$ cat config.mk
export PLATFORM = asap7
export DESIGN_NAME = demux1x2_stream
export DESIGN_NICKNAME = d
export VERILOG_FILES = /design/src/rtl/demux1x2_stream.sv
export SDC_FILE = /design/constraint.sdc
export NUM_CORES = 1
export LEC_CHECK = 0
export ABC_CLOCK_PERIOD_IN_PS = 250
export BUFFER_PORTS_ARGS = -buffer_cell BUFx2_ASAP7_75t_R
export CAP_MARGIN = 20
export CORE_ASPECT_RATIO = 1.4
export CORE_UTILIZATION = 38
export CORNER = BC
export CTS_BUF_LIST = BUFx16f_ASAP7_75t_R
export DETAILED_ROUTE_END_ITERATION = 10
export PLACE_DENSITY = 0.57
export SKIP_LAST_GASP = 1
export SLEW_MARGIN = 20
export SYNTH_ARGS = -nofsm -noshare
export SYNTH_HDL_FRONTEND = slang
export SYNTH_SLANG_ARGS = --single-unit
$ cat constraint.sdc
# times in ps, capacitances in fF
create_clock -name clk -period 250 [get_ports clk]
set_input_delay 62.5 -clock clk [delete_from_list [all_inputs] [get_ports clk]]
set_output_delay 62.5 -clock clk [all_outputs]
set_load 0.5 [all_outputs]
$ cat src/rtl/demux1x2_stream.sv
// demux1x2_stream: registered 1-to-2 stream demultiplexer
// one-entry buffer and word counter per output

module demux1x2_stream #(
  parameter int WIDTH = 8,
  parameter int MODE  = 0,
  parameter int CNT_W = 16
) (
  input  logic             clk,
  input  logic             rst_n,
  input  logic [WIDTH-1:0] in_data,
  input  logic             in_valid,
  input  logic             in_sel,
  output logic             in_ready,
  output logic [WIDTH-1:0] out0_data,
  output logic             out0_valid,
  input  logic             out0_ready,
  output logic [WIDTH-1:0] out1_data,
  output logic             out1_valid,
  input  logic             out1_ready,
  output logic             rr_ptr,
  output logic [CNT_W-1:0] cnt0,
  output logic [CNT_W-1:0] cnt1
);

  logic tgt;
  logic free0;
  logic free1;
  logic push;
  logic push0;
  logic push1;
  logic pop0;
  logic pop1;

  // target select, buffer-free flags and handshake decode
  always_comb begin
    tgt      = (MODE == 0) ? in_sel : rr_ptr;
    free0    = !out0_valid | out0_ready;
    free1    = !out1_valid | out1_ready;
    in_ready = tgt ? free1 : free0;
    push     = in_valid & in_ready;
    push0    = push & !tgt;
    push1    = push & tgt;
    pop0     = out0_valid & out0_ready;
    pop1     = out1_valid & out1_ready;
  end

  // output buffer 0: replace on push, empty on pop
  always_ff @(posedge clk or negedge rst_n) begin
    if (!rst_n) begin
      out0_data  <= '0;
      out0_valid <= 1'b0;
    end else if (push0) begin
      out0_data  <= in_data;
      out0_valid <= 1'b1;
    end else if (pop0) begin
      out0_valid <= 1'b0;
    end
  end

  // output buffer 1: replace on push, empty on pop
  always_ff @(posedge clk or negedge rst_n) begin
    if (!rst_n) begin
      out1_data  <= '0;
      out1_valid <= 1'b0;
    end else if (push1) begin
      out1_data  <= in_data;
      out1_valid <= 1'b1;
    end else if (pop1) begin
      out1_valid <= 1'b0;
    end
  end

  // round-robin pointer advances per accepted word (stays 0 when steering by in_sel)
  always_ff @(posedge clk or negedge rst_n) begin
    if (!rst_n) begin
      rr_ptr <= 1'b0;
    end else if ((MODE != 0) && push) begin
      rr_ptr <= ~rr_ptr;
    end
  end

  // wrapping per-output accepted-word counters
  always_ff @(posedge clk or negedge rst_n) begin
    if (!rst_n) begin
      cnt0 <= '0;
      cnt1 <= '0;
    end else begin
      if (push0) cnt0 <= cnt0 + 1'b1;
      if (push1) cnt1 <= cnt1 + 1'b1;
    end
  end

endmodule
==> flow_metrics.tcl, run 1 <==
set metrics [dict create \
    post-dp-hpwl_um 471.7 \
    antennaDiodeCount 0 \
    syn-cell-area_um2 34.34 \
    clk_pin_slew_worst_paths_ps 9 \
    ir_drop_mv 6.945 \
    viasPerCell 5.277 \
    finalSetupViolCount 0 \
    finalMaxSlewViolations 0 \
    hp-class "flip-flop to flip-flop" \
    ys_top_cells_by_area "DFFASRHQNx1, XNOR2x2, INVx1, NOR2x1, AO21x1" \
    grt_pass1_wl_um 985 \
    period_needed_ps 198.9 \
    postCtsSetupBuffers 0 \
    ys_types 24 \
    wl_m4_um 54 \
    drt_iter0_drc 30 \
    syn_inst 224 \
    fin_setup_tns_ps 0 \
    fp.dieH_um 13.25 \
    die_w_um 10.03 \
    finalWirelength_um 610 \
    crit_cells 4 \
    core.rowCount 41 \
    max-slew-margin-rel_pct 47.89 \
    p_leak_nw 21.17 \
    hold_viol_final 0 \
    cts_resized 0 \
    maxCapViolCount 0 \
    numCtsBuffers 5 \
    firstDrtPassIters 3 \
    synth_seq_cells 50 \
    min_path_cells 2 \
    rsz0062_at_grt "false" \
    drt-m2-wl_um 217 \
    overflow 0 \
    place_area_um2 43.22 \
    dr_wl_m3_um 306 \
    path_buf_inv 0 \
    core_um2 88.47 \
    io_buffers 64 \
    vias 2232 \
    fin_area_um2 44.98 \
    grt_usage_pct 5.791 \
    ioPinCount 66 \
    crit_chain "OR3x1 -> OR4x1 -> OR5x1 -> XNOR2x2" \
    start_kind "flip-flop" \
    cts_hold_buf 0 \
    avgSynthCellArea_um2 0.1533 \
    fillers 509 \
    gp_congestion 0.5294 \
    remaining_drc_errors 0 \
    cpLargestDelayFamily "simple AND/OR/NAND/NOR gates" \
    cts_buffer_depth 2 \
    antenna_left 0 \
    p_total_uw 977.1 \
    yosys_warnings 1 \
    worst_pin_slew_ps 166.8 \
    fin_nets 354 \
    grt_max_degree 51 \
    ff2ff_path_depth 4 \
    yosys.area.top_type "DFFASRHQNx1" \
    cts.sinks 50 \
    cp.arrival_ps 218 \
    clock-root-buffer "BUFx16f" \
    cts_tree "done" \
    period_share_pct 79.55 \
    critPathCaptureType "flip-flop" \
    yosysSeqAreaShare_pct 55.20 \
    h-tree-depth 2 \
    synth_top_area_share_pct 55.20 \
    worstPathRequired_ps 269 \
    cpPeakStageDelay_ps 53 \
    grt_pass1_vias 2176 \
    crit_type "flip-flop to flip-flop" \
    clkLatencyLatePin_ps 32 \
    status "completed" \
    area_delta_synth_final_pct 31.00 \
    die-area_um2 132.9 \
    max_freq_ghz 5.028 \
    skew_ps 1.829 \
    cp_max_fo 13 \
    powerDensity_nw_per_um2 21720 \
    drive_above_1_share_pct 29.91 \
    pre_cts_slack_ps 35.05 \
    initial_core_util_pct 38.81 \
    wire_per_inst_um 1.442 \
    crit_slowest_cell "OR4x1" \
    fin_hold_ws_ps 41.92 \
    final.setup.worst_slack_ps 51.12 \
]
==> synth_stat cells <==
master / n
TIELOx1: 1
OA211x2: 1
AND5x1: 2
AND3x1: 4
NAND2x1: 1
AND4x1: 3
XNOR2x1: 5
OR2x2: 1
AO21x1: 19
AND2x2: 4
OA21x2: 2
NOR2x1: 21
AOI21x1: 2
OR5x1: 5
NOR3x1: 2
XNOR2x2: 20
BUFx6f: 1
OAI21x1: 3
TIEHIx1: 1
OR4x1: 7
INVx1: 53
DFFASRHQNx1: 50
BUFx2: 6
OR3x1: 10
==> state kept, by name, summed over array words and instances, names as in the netlist <==
signal	count
out0_valid	1
out0_data	8
out1_valid	1
cnt1	16
cnt0	16
out1_data	8
==> final timing paths <==
path                                from            to  slack (ps)
worst max-delay path             cnt0[0]       cnt0[7]          51
worst min-delay path            cnt0[15]      cnt0[15]          42
worst max register to register   cnt0[0]       cnt0[7]          51
worst min register to register  cnt0[15]      cnt0[15]          42
max in group asynchronous          rst_n      cnt1[12]         156
min in group asynchronous          rst_n  out0_data[1]          61
==> cell usage in the layout, fill, tap and decap left out <==
master / instances
BUFx2: 64
XNOR2x2: 20
OA21x2: 2
OR5x1: 5
AO21x1: 19
TIELOx1: 1
INVx1: 54
OR2x2: 1
DFFASRHQNx1: 50
AND5x1: 2
BUFx3: 3
NOR3x1: 2
NAND2x1: 1
AND3x1: 4
OR3x1: 10
AND4x1: 3
XNOR2x1: 5
OA211x2: 1
AOI21x1: 2
TIEHIx1: 50
NOR2x1: 21
AND2x2: 4
INVx2: 2
OR4x1: 7
BUFx16f: 5
OAI21x1: 3
==> worst register-to-register path, stage delays in order (launching register included) <==
cell         delay (ps)
DFFASRHQNx1          48
OR3x1                25
OR4x1                53
OR5x1                39
XNOR2x2              22
==> report_power, final <==
| part | leakage (nW) | total [mW] | internal, mW | switching (mW) |
|---|---|---|---|---|
| logic | 13.7 | 0.269 | 0.153 | 0.116 |
| clock network | 1.71 | 0.298 | 0.186 | 0.113 |
| registers | 5.79 | 0.410 | 0.342 | 0.0687 |
| total | 21.2 | 0.977 | 0.680 | 0.297 |
==> per-stage QoR <==
step	util [%]	instances
global route	50.84	423
finish	50.84	423
CTS	50.84	423
detailed placement	48.85	415
global placement	48.85	415
floorplan	-	273
==> layer usage <==
metal	track usage [%]	vias to the layer above	part of all wire, %
M3	11.66	102	50
M7	0	-	0
M2	11.52	1225	36
M6	0	0	0
M1	-	867	-
M4	2.971	38	8.9
M5	2.415	0	5.1
==> area by class of cell <==
cell class	count	area [µm²]	share of cell area, %
Timing Repair Buffer	67	4.928	10.96
Tie cell	51	2.231	4.959
Multi-Input combinational cell	112	12.39	27.55
Clock buffer	5	1.604	3.566
Sequential cell	50	18.95	42.14
Clock inverter	3	0.1604	0.3566
Inverter	53	2.318	5.154
Tap cell	82	2.391	5.316
==> cells by family (layout without fill, tap and decap cells) <==
family	count (synthesis)	count (layout)	synth area share, %
compound gates	27	27	7.473
xor+xnor	25	25	11.89
buf+inv	60	128	8.450
flops	50	50	55.20
other cells	2	51	0.2548
simple gates	60	60	16.73
Note: power is estimated with default switching activity, not from simulation.
==> run 2, diff against run 1 <==
Settings changed: ABC_CLOCK_PERIOD_IN_PS 250 to 170, PLACE_DENSITY 0.57 to 0.6.
Clock period 250 ps to 170 ps, I/O delays scaled along.
==> flow_metrics.tcl, run 2 (synthesized netlist as in run 1, its figures left out) <==
set metrics [dict create \
    utilization_pct 54.53 \
    fp.dieH_um 13.25 \
    crit_type "flip-flop to output port" \
    grt_max_degree 25 \
    final_common_cell "BUFx2" \
    post-dp-hpwl_um 516.1 \
    area_delta_synth_final_pct 40.51 \
    finalMaxSlewViolations 0 \
    grt_pass1_vias 2344 \
    critPathCaptureType "output port" \
    dr_wl_m3_um 325 \
    internal-power_mw 1.075 \
    hp-class "primary input to async pin" \
    io_buffers 64 \
    core.rowCount 41 \
    cts_tree "done" \
    die_w_um 10.03 \
    p_leak_nw 24.64 \
    period_share_pct 105.9 \
    powerDensity_nw_per_um2 31940 \
    rsz0062_at_grt "true" \
    initial_core_util_pct 38.81 \
    fin_setup_tns_ps -62.26 \
    top_regs "cnt0 x16, cnt1 x16" \
    p_total_mw 1.541 \
    clk_pin_slew_worst_paths_ps 11 \
    grt_pass1_wl_um 1068 \
    cts.sinks 50 \
    worst_pin_slew_ps 48.06 \
    drive_above_1_share_pct 37.37 \
    fin_nets 385 \
    hold_viol_final 0 \
    antenna_left 0 \
    finalSetupViolCount 15 \
    power_frac_comb_pct 34.0 \
    instances_no_fill 454 \
    drt_iter0_drc 45 \
    worstPathRequired_ps 128 \
    final.setup.worst_slack_ps -9.974 \
    cp_max_fo 2 \
    die-area_um2 132.9 \
    gp_congestion 0.5180 \
    antennaDiodeCount 0 \
    violations "negative setup slack" \
    cts_hold_buf 0 \
    clock-root-buffer "BUFx16f" \
    p_sw_share_pct 30.22 \
    vias 2399 \
    placed_cells 441 \
    finalWirelength_um 648 \
    clkLatencyLatePin_ps 32 \
    status "finished with violations" \
    max_freq_ghz 5.556 \
    grt_usage_pct 6.269 \
    numCtsBuffers 5 \
    core_um2 88.47 \
    max-slew-margin-rel_pct 84.98 \
    viasPerCell 5.284 \
    layout_common_cells "BUFx2, INVx1, DFFASRHQNx1, TIEHIx1, BUFx3" \
    remaining_drc_errors 0 \
    cp.arrival_ps 137 \
    clkPwrFrac_pct 28.8 \
    pwr-share-seq_pct 37.2 \
    maxCapViolCount 0 \
    skew_ps 1.772 \
    ioPinCount 66 \
    top_layer "M5" \
    h-tree-depth 2 \
    ir_drop_mv 10.63 \
    wl_m4_um 64 \
    firstDrtPassIters 4 \
    period_needed_ps 180.0 \
    switchingPower_uw 465.6 \
    wire_per_inst_um 1.427 \
    start_kind "flip-flop" \
    overflow 0 \
    drt-m2-wl_um 226 \
    cts_buffer_depth 2 \
    fillers 524 \
]
[run 2: cell types whose count changed in the layout (fill, tap and decap cells not counted), moves of 2 or more]
cell    change
BUFx4f      +2
BUFx3      +26
INVx2       +4
BUFx6f      +4
INVx1       -4
[run 2: path summary, 6_finish.rpt]
path / slack [ps] / cells after the start / end / start
max in group asynchronous: 110 / 2 / cnt1[12] / rst_n
worst min register to register: 42 / 2 / cnt0[15] / cnt0[15]
worst max-delay path: -10 / 4 / in_ready / out0_valid
min in group clk: 24 / 2 / out0_data[6] / in_data[6]
worst min-delay path: 13 / 1 / out0_data[0] / rst_n
worst max register to register: -9 / 4 / cnt1[15] / out1_valid
[run 2: metal layers]
layer,vias to the layer above,track usage (%)
M1,928,-
M2,1300,12.76
M3,129,12.87
M4,42,2.662
M5,0,2.508
M6,0,0
M7,-,0
[run 2: final cells by class]
type | instances | area [µm²] | area share [%]
clock inverters | 3 | 0.1750 | 0.3626
clock buffers | 5 | 1.604 | 3.324
inverters | 53 | 2.362 | 4.896
well taps | 82 | 2.391 | 4.956
flip-flops and latches | 50 | 18.95 | 39.29
multi-input cells | 112 | 12.58 | 26.08
tie cells | 51 | 2.231 | 4.624
repair buffers | 98 | 7.946 | 16.47
[run 2: critical path, stage by stage (launching register included)]
cell and delay (ps):
DFFASRHQNx1 42, BUFx3 17, OR2x2 17, OA21x2 17
BUFx3 12
[run 2: power groups by stage]
stage          combinational, mW  clock, mW  sequential [mW]
2_1_floorplan              0.262          0            0.599
3_3_place_gp               0.511          0            0.579
3_5_place_dp               0.513          0            0.580
4_1_cts                    0.519      0.448            0.574
5_1_grt                    0.554      0.464            0.580
6_report                   0.524      0.444            0.573
[run 2: timing repair]
item	4_1_cts	5_1_grt
endpoints found under the hold margin	0	0
pin swaps	12	7
gates cloned	0	0
endpoints found under the setup margin	12	26
resized for setup	2	6
setup buffers	2	3
[run 2: metrics by stage]
step           setup WS, ps  area, µm²  hold slack [ps]
6_report             -9.974      48.25            13.48
5_1_grt              -14.20      48.25            14.47
4_1_cts              -9.907      47.82            14.89
3_5_place_dp         -11.47      45.68            41.92
3_3_place_gp         -10.24      45.68            41.86
2_1_floorplan        -3.588      36.51            25.60
==> run 3, diff against run 2 <==
Settings changed: SETUP_SLACK_MARGIN from default to 20.0.
==> flow_metrics.tcl, run 3 (synthesized netlist as in run 1, its figures left out) <==
set metrics [dict create \
    status "finished with violations" \
    violations "negative setup slack" \
    p_leak_nw 30.17 \
    core.rowCount 41 \
    power_frac_comb_pct 41.6 \
    fp.dieH_um 13.25 \
    grt_pass1_vias 2562 \
    rsz0062_at_grt "true" \
    hold_viol_final 0 \
    finalMaxSlewViolations 0 \
    critPathCaptureType "flip-flop" \
    fillers 529 \
    clk_pin_slew_worst_paths_ps 9 \
    internal-power_mw 1.227 \
    max_freq_ghz 5.513 \
    instances_no_fill 493 \
    dr_wl_m3_um 379 \
    crit_type "flip-flop to flip-flop" \
    final.setup.worst_slack_ps -11.39 \
    clkPwrFrac_pct 25.5 \
    wl_m4_um 63 \
    cp.arrival_ps 201 \
    drt_iter0_drc 17 \
    cp-startpoint "cnt0[1]" \
    cts.sinks 50 \
    firstDrtPassIters 3 \
    period_share_pct 106.7 \
    switchingPower_uw 523.2 \
    cts_tree "done" \
    reg2reg_to "cnt0[7]" \
    layout_common_cells "BUFx3, DFFASRHQNx1, TIEHIx1" \
    finalWirelength_um 711 \
    cts_buffer_depth 2 \
    hp-class "primary input to async pin" \
    die_w_um 10.03 \
    grt_usage_pct 6.589 \
    cts_hold_buf 0 \
    grt_pass1_wl_um 1125 \
    regArea_um2 18.95 \
    rr_startpoint "cnt0[1]" \
    post-dp-hpwl_um 497.2 \
    powerDensity_nw_per_um2 32830 \
    fin_nets 424 \
    p_sw_share_pct 29.89 \
    pwr-share-seq_pct 32.9 \
    cp_max_fo 3 \
    skew_ps 3.165 \
    finalSetupViolCount 17 \
    h-tree-depth 2 \
    initial_core_util_pct 38.81 \
    remaining_drc_errors 0 \
    drt-m2-wl_um 234 \
    wire_per_inst_um 1.442 \
    drive_above_1_share_pct 49.64 \
    gp_congestion 0.5202 \
    grt_max_degree 19 \
    max-slew-margin-rel_pct 81.86 \
    clock-root-buffer "BUFx16f" \
    viasPerCell 5.209 \
    antenna_left 0 \
    multi_input_area_um2 13.28 \
    maxCapViolCount 0 \
    ioPinCount 66 \
    start_kind "flip-flop" \
    worst_pin_slew_ps 58.04 \
    pre_cts_slack_ps -11.11 \
    ff2ff_path_depth 5 \
    numCtsBuffers 5 \
    period_needed_ps 181.4 \
    die-area_um2 132.9 \
    vias 2568 \
    io_buffers 64 \
    core_um2 88.47 \
    top_regs "cnt0 x16, cnt1 x16" \
    final_common_cell "BUFx3" \
    area_delta_synth_final_pct 55.24 \
    placed_cells 439 \
    ff2ff_setup_slack_ps -11 \
    clkLatencyLatePin_ps 33 \
    ir_drop_mv 8.893 \
    worstPathRequired_ps 190 \
    antennaDiodeCount 0 \
    overflow 0 \
]
run 3: cell types whose count changed in the layout (fill, tap and decap cells not counted), moves of 2 or more:
cell	previous run	this run
BUFx3	29	83
BUFx2	63	44
INVx1	50	31
INVx2	6	19
BUFx6f	4	10
INVx3	0	5
AND3x1	4	1
AND3x4	0	3
BUFx4f	2	0
NOR2x1	21	19
NOR2x2	0	2
run 3: routing by layer:
metal | part of all wire [%] | up-vias | GRT usage (%)
M1 | - | 1007 | -
M2 | 33 | 1413 | 11.55
M3 | 53 | 109 | 14.75
M4 | 8.9 | 39 | 3.095
M5 | 4.6 | 0 | 2.693
M6 | 0 | 0 | 0
M7 | 0 | - | 0
run 3: through the flow:
step	power [mW]	TNS [ps]	cell area [µm²]	hold slack, ps	utilization, %
after global placement	1.090	-99.08	45.62	42.36	51.57
after CTS	1.708	-87.44	51.34	16.76	58.03
after floorplan	0.8682	-12.82	36.87	25.60	-
after detailed placement	1.093	-109.9	45.62	42.27	51.57
after global routing	1.807	-164.2	53.30	16.39	60.25
final	1.750	-101.1	53.30	16.36	60.25
run 3: layout make-up:
| type | count | area share [%] |
|---|---|---|
| Sequential cell | 50 | 35.56 |
| Multi-Input combinational cell | 112 | 24.92 |
| Timing Repair Buffer | 137 | 22.37 |
| Inverter | 53 | 5.088 |
| Tap cell | 82 | 4.486 |
| Tie cell | 51 | 4.185 |
| Clock buffer | 5 | 3.009 |
| Clock inverter | 3 | 0.3829 |
run 3: what timing repair did:
item / CTS / global route
pin swaps: 12 / 12
setup buffers: 32 / 10
endpoints found under the setup margin: 67 / 68
cloned: 1 / 3
gates resized for setup: 51 / 20
run 3: how the worst max path moves through the flow:
stage,cells after the start,to,slack [ps]
3_3_place_gp,5,cnt1[15],-10
5_1_grt,4,in_ready,-14
6_report,5,cnt0[7],-11
3_5_place_dp,5,cnt1[15],-11
4_1_cts,4,in_ready,-10
2_1_floorplan,5,cnt0[11],-3
run 3: power by group through the flow:
| stage | sequential (mW) | combinational [mW] | clock (mW) |
|---|---|---|---|
| after floorplan | 0.599 | 0.269 | 0 |
| after detailed placement | 0.581 | 0.511 | 0 |
| final | 0.575 | 0.729 | 0.446 |
| after global placement | 0.581 | 0.509 | 0 |
| after global routing | 0.581 | 0.761 | 0.465 |
| after CTS | 0.575 | 0.681 | 0.452 |
run 3: worst max-delay path, stage by stage (launching register included):
cell,delay [ps]
DFFASRHQNx1,44
OR3x1,24
OR4x1,34
BUFx3,18
OR5x1,27
XNOR2x2,22
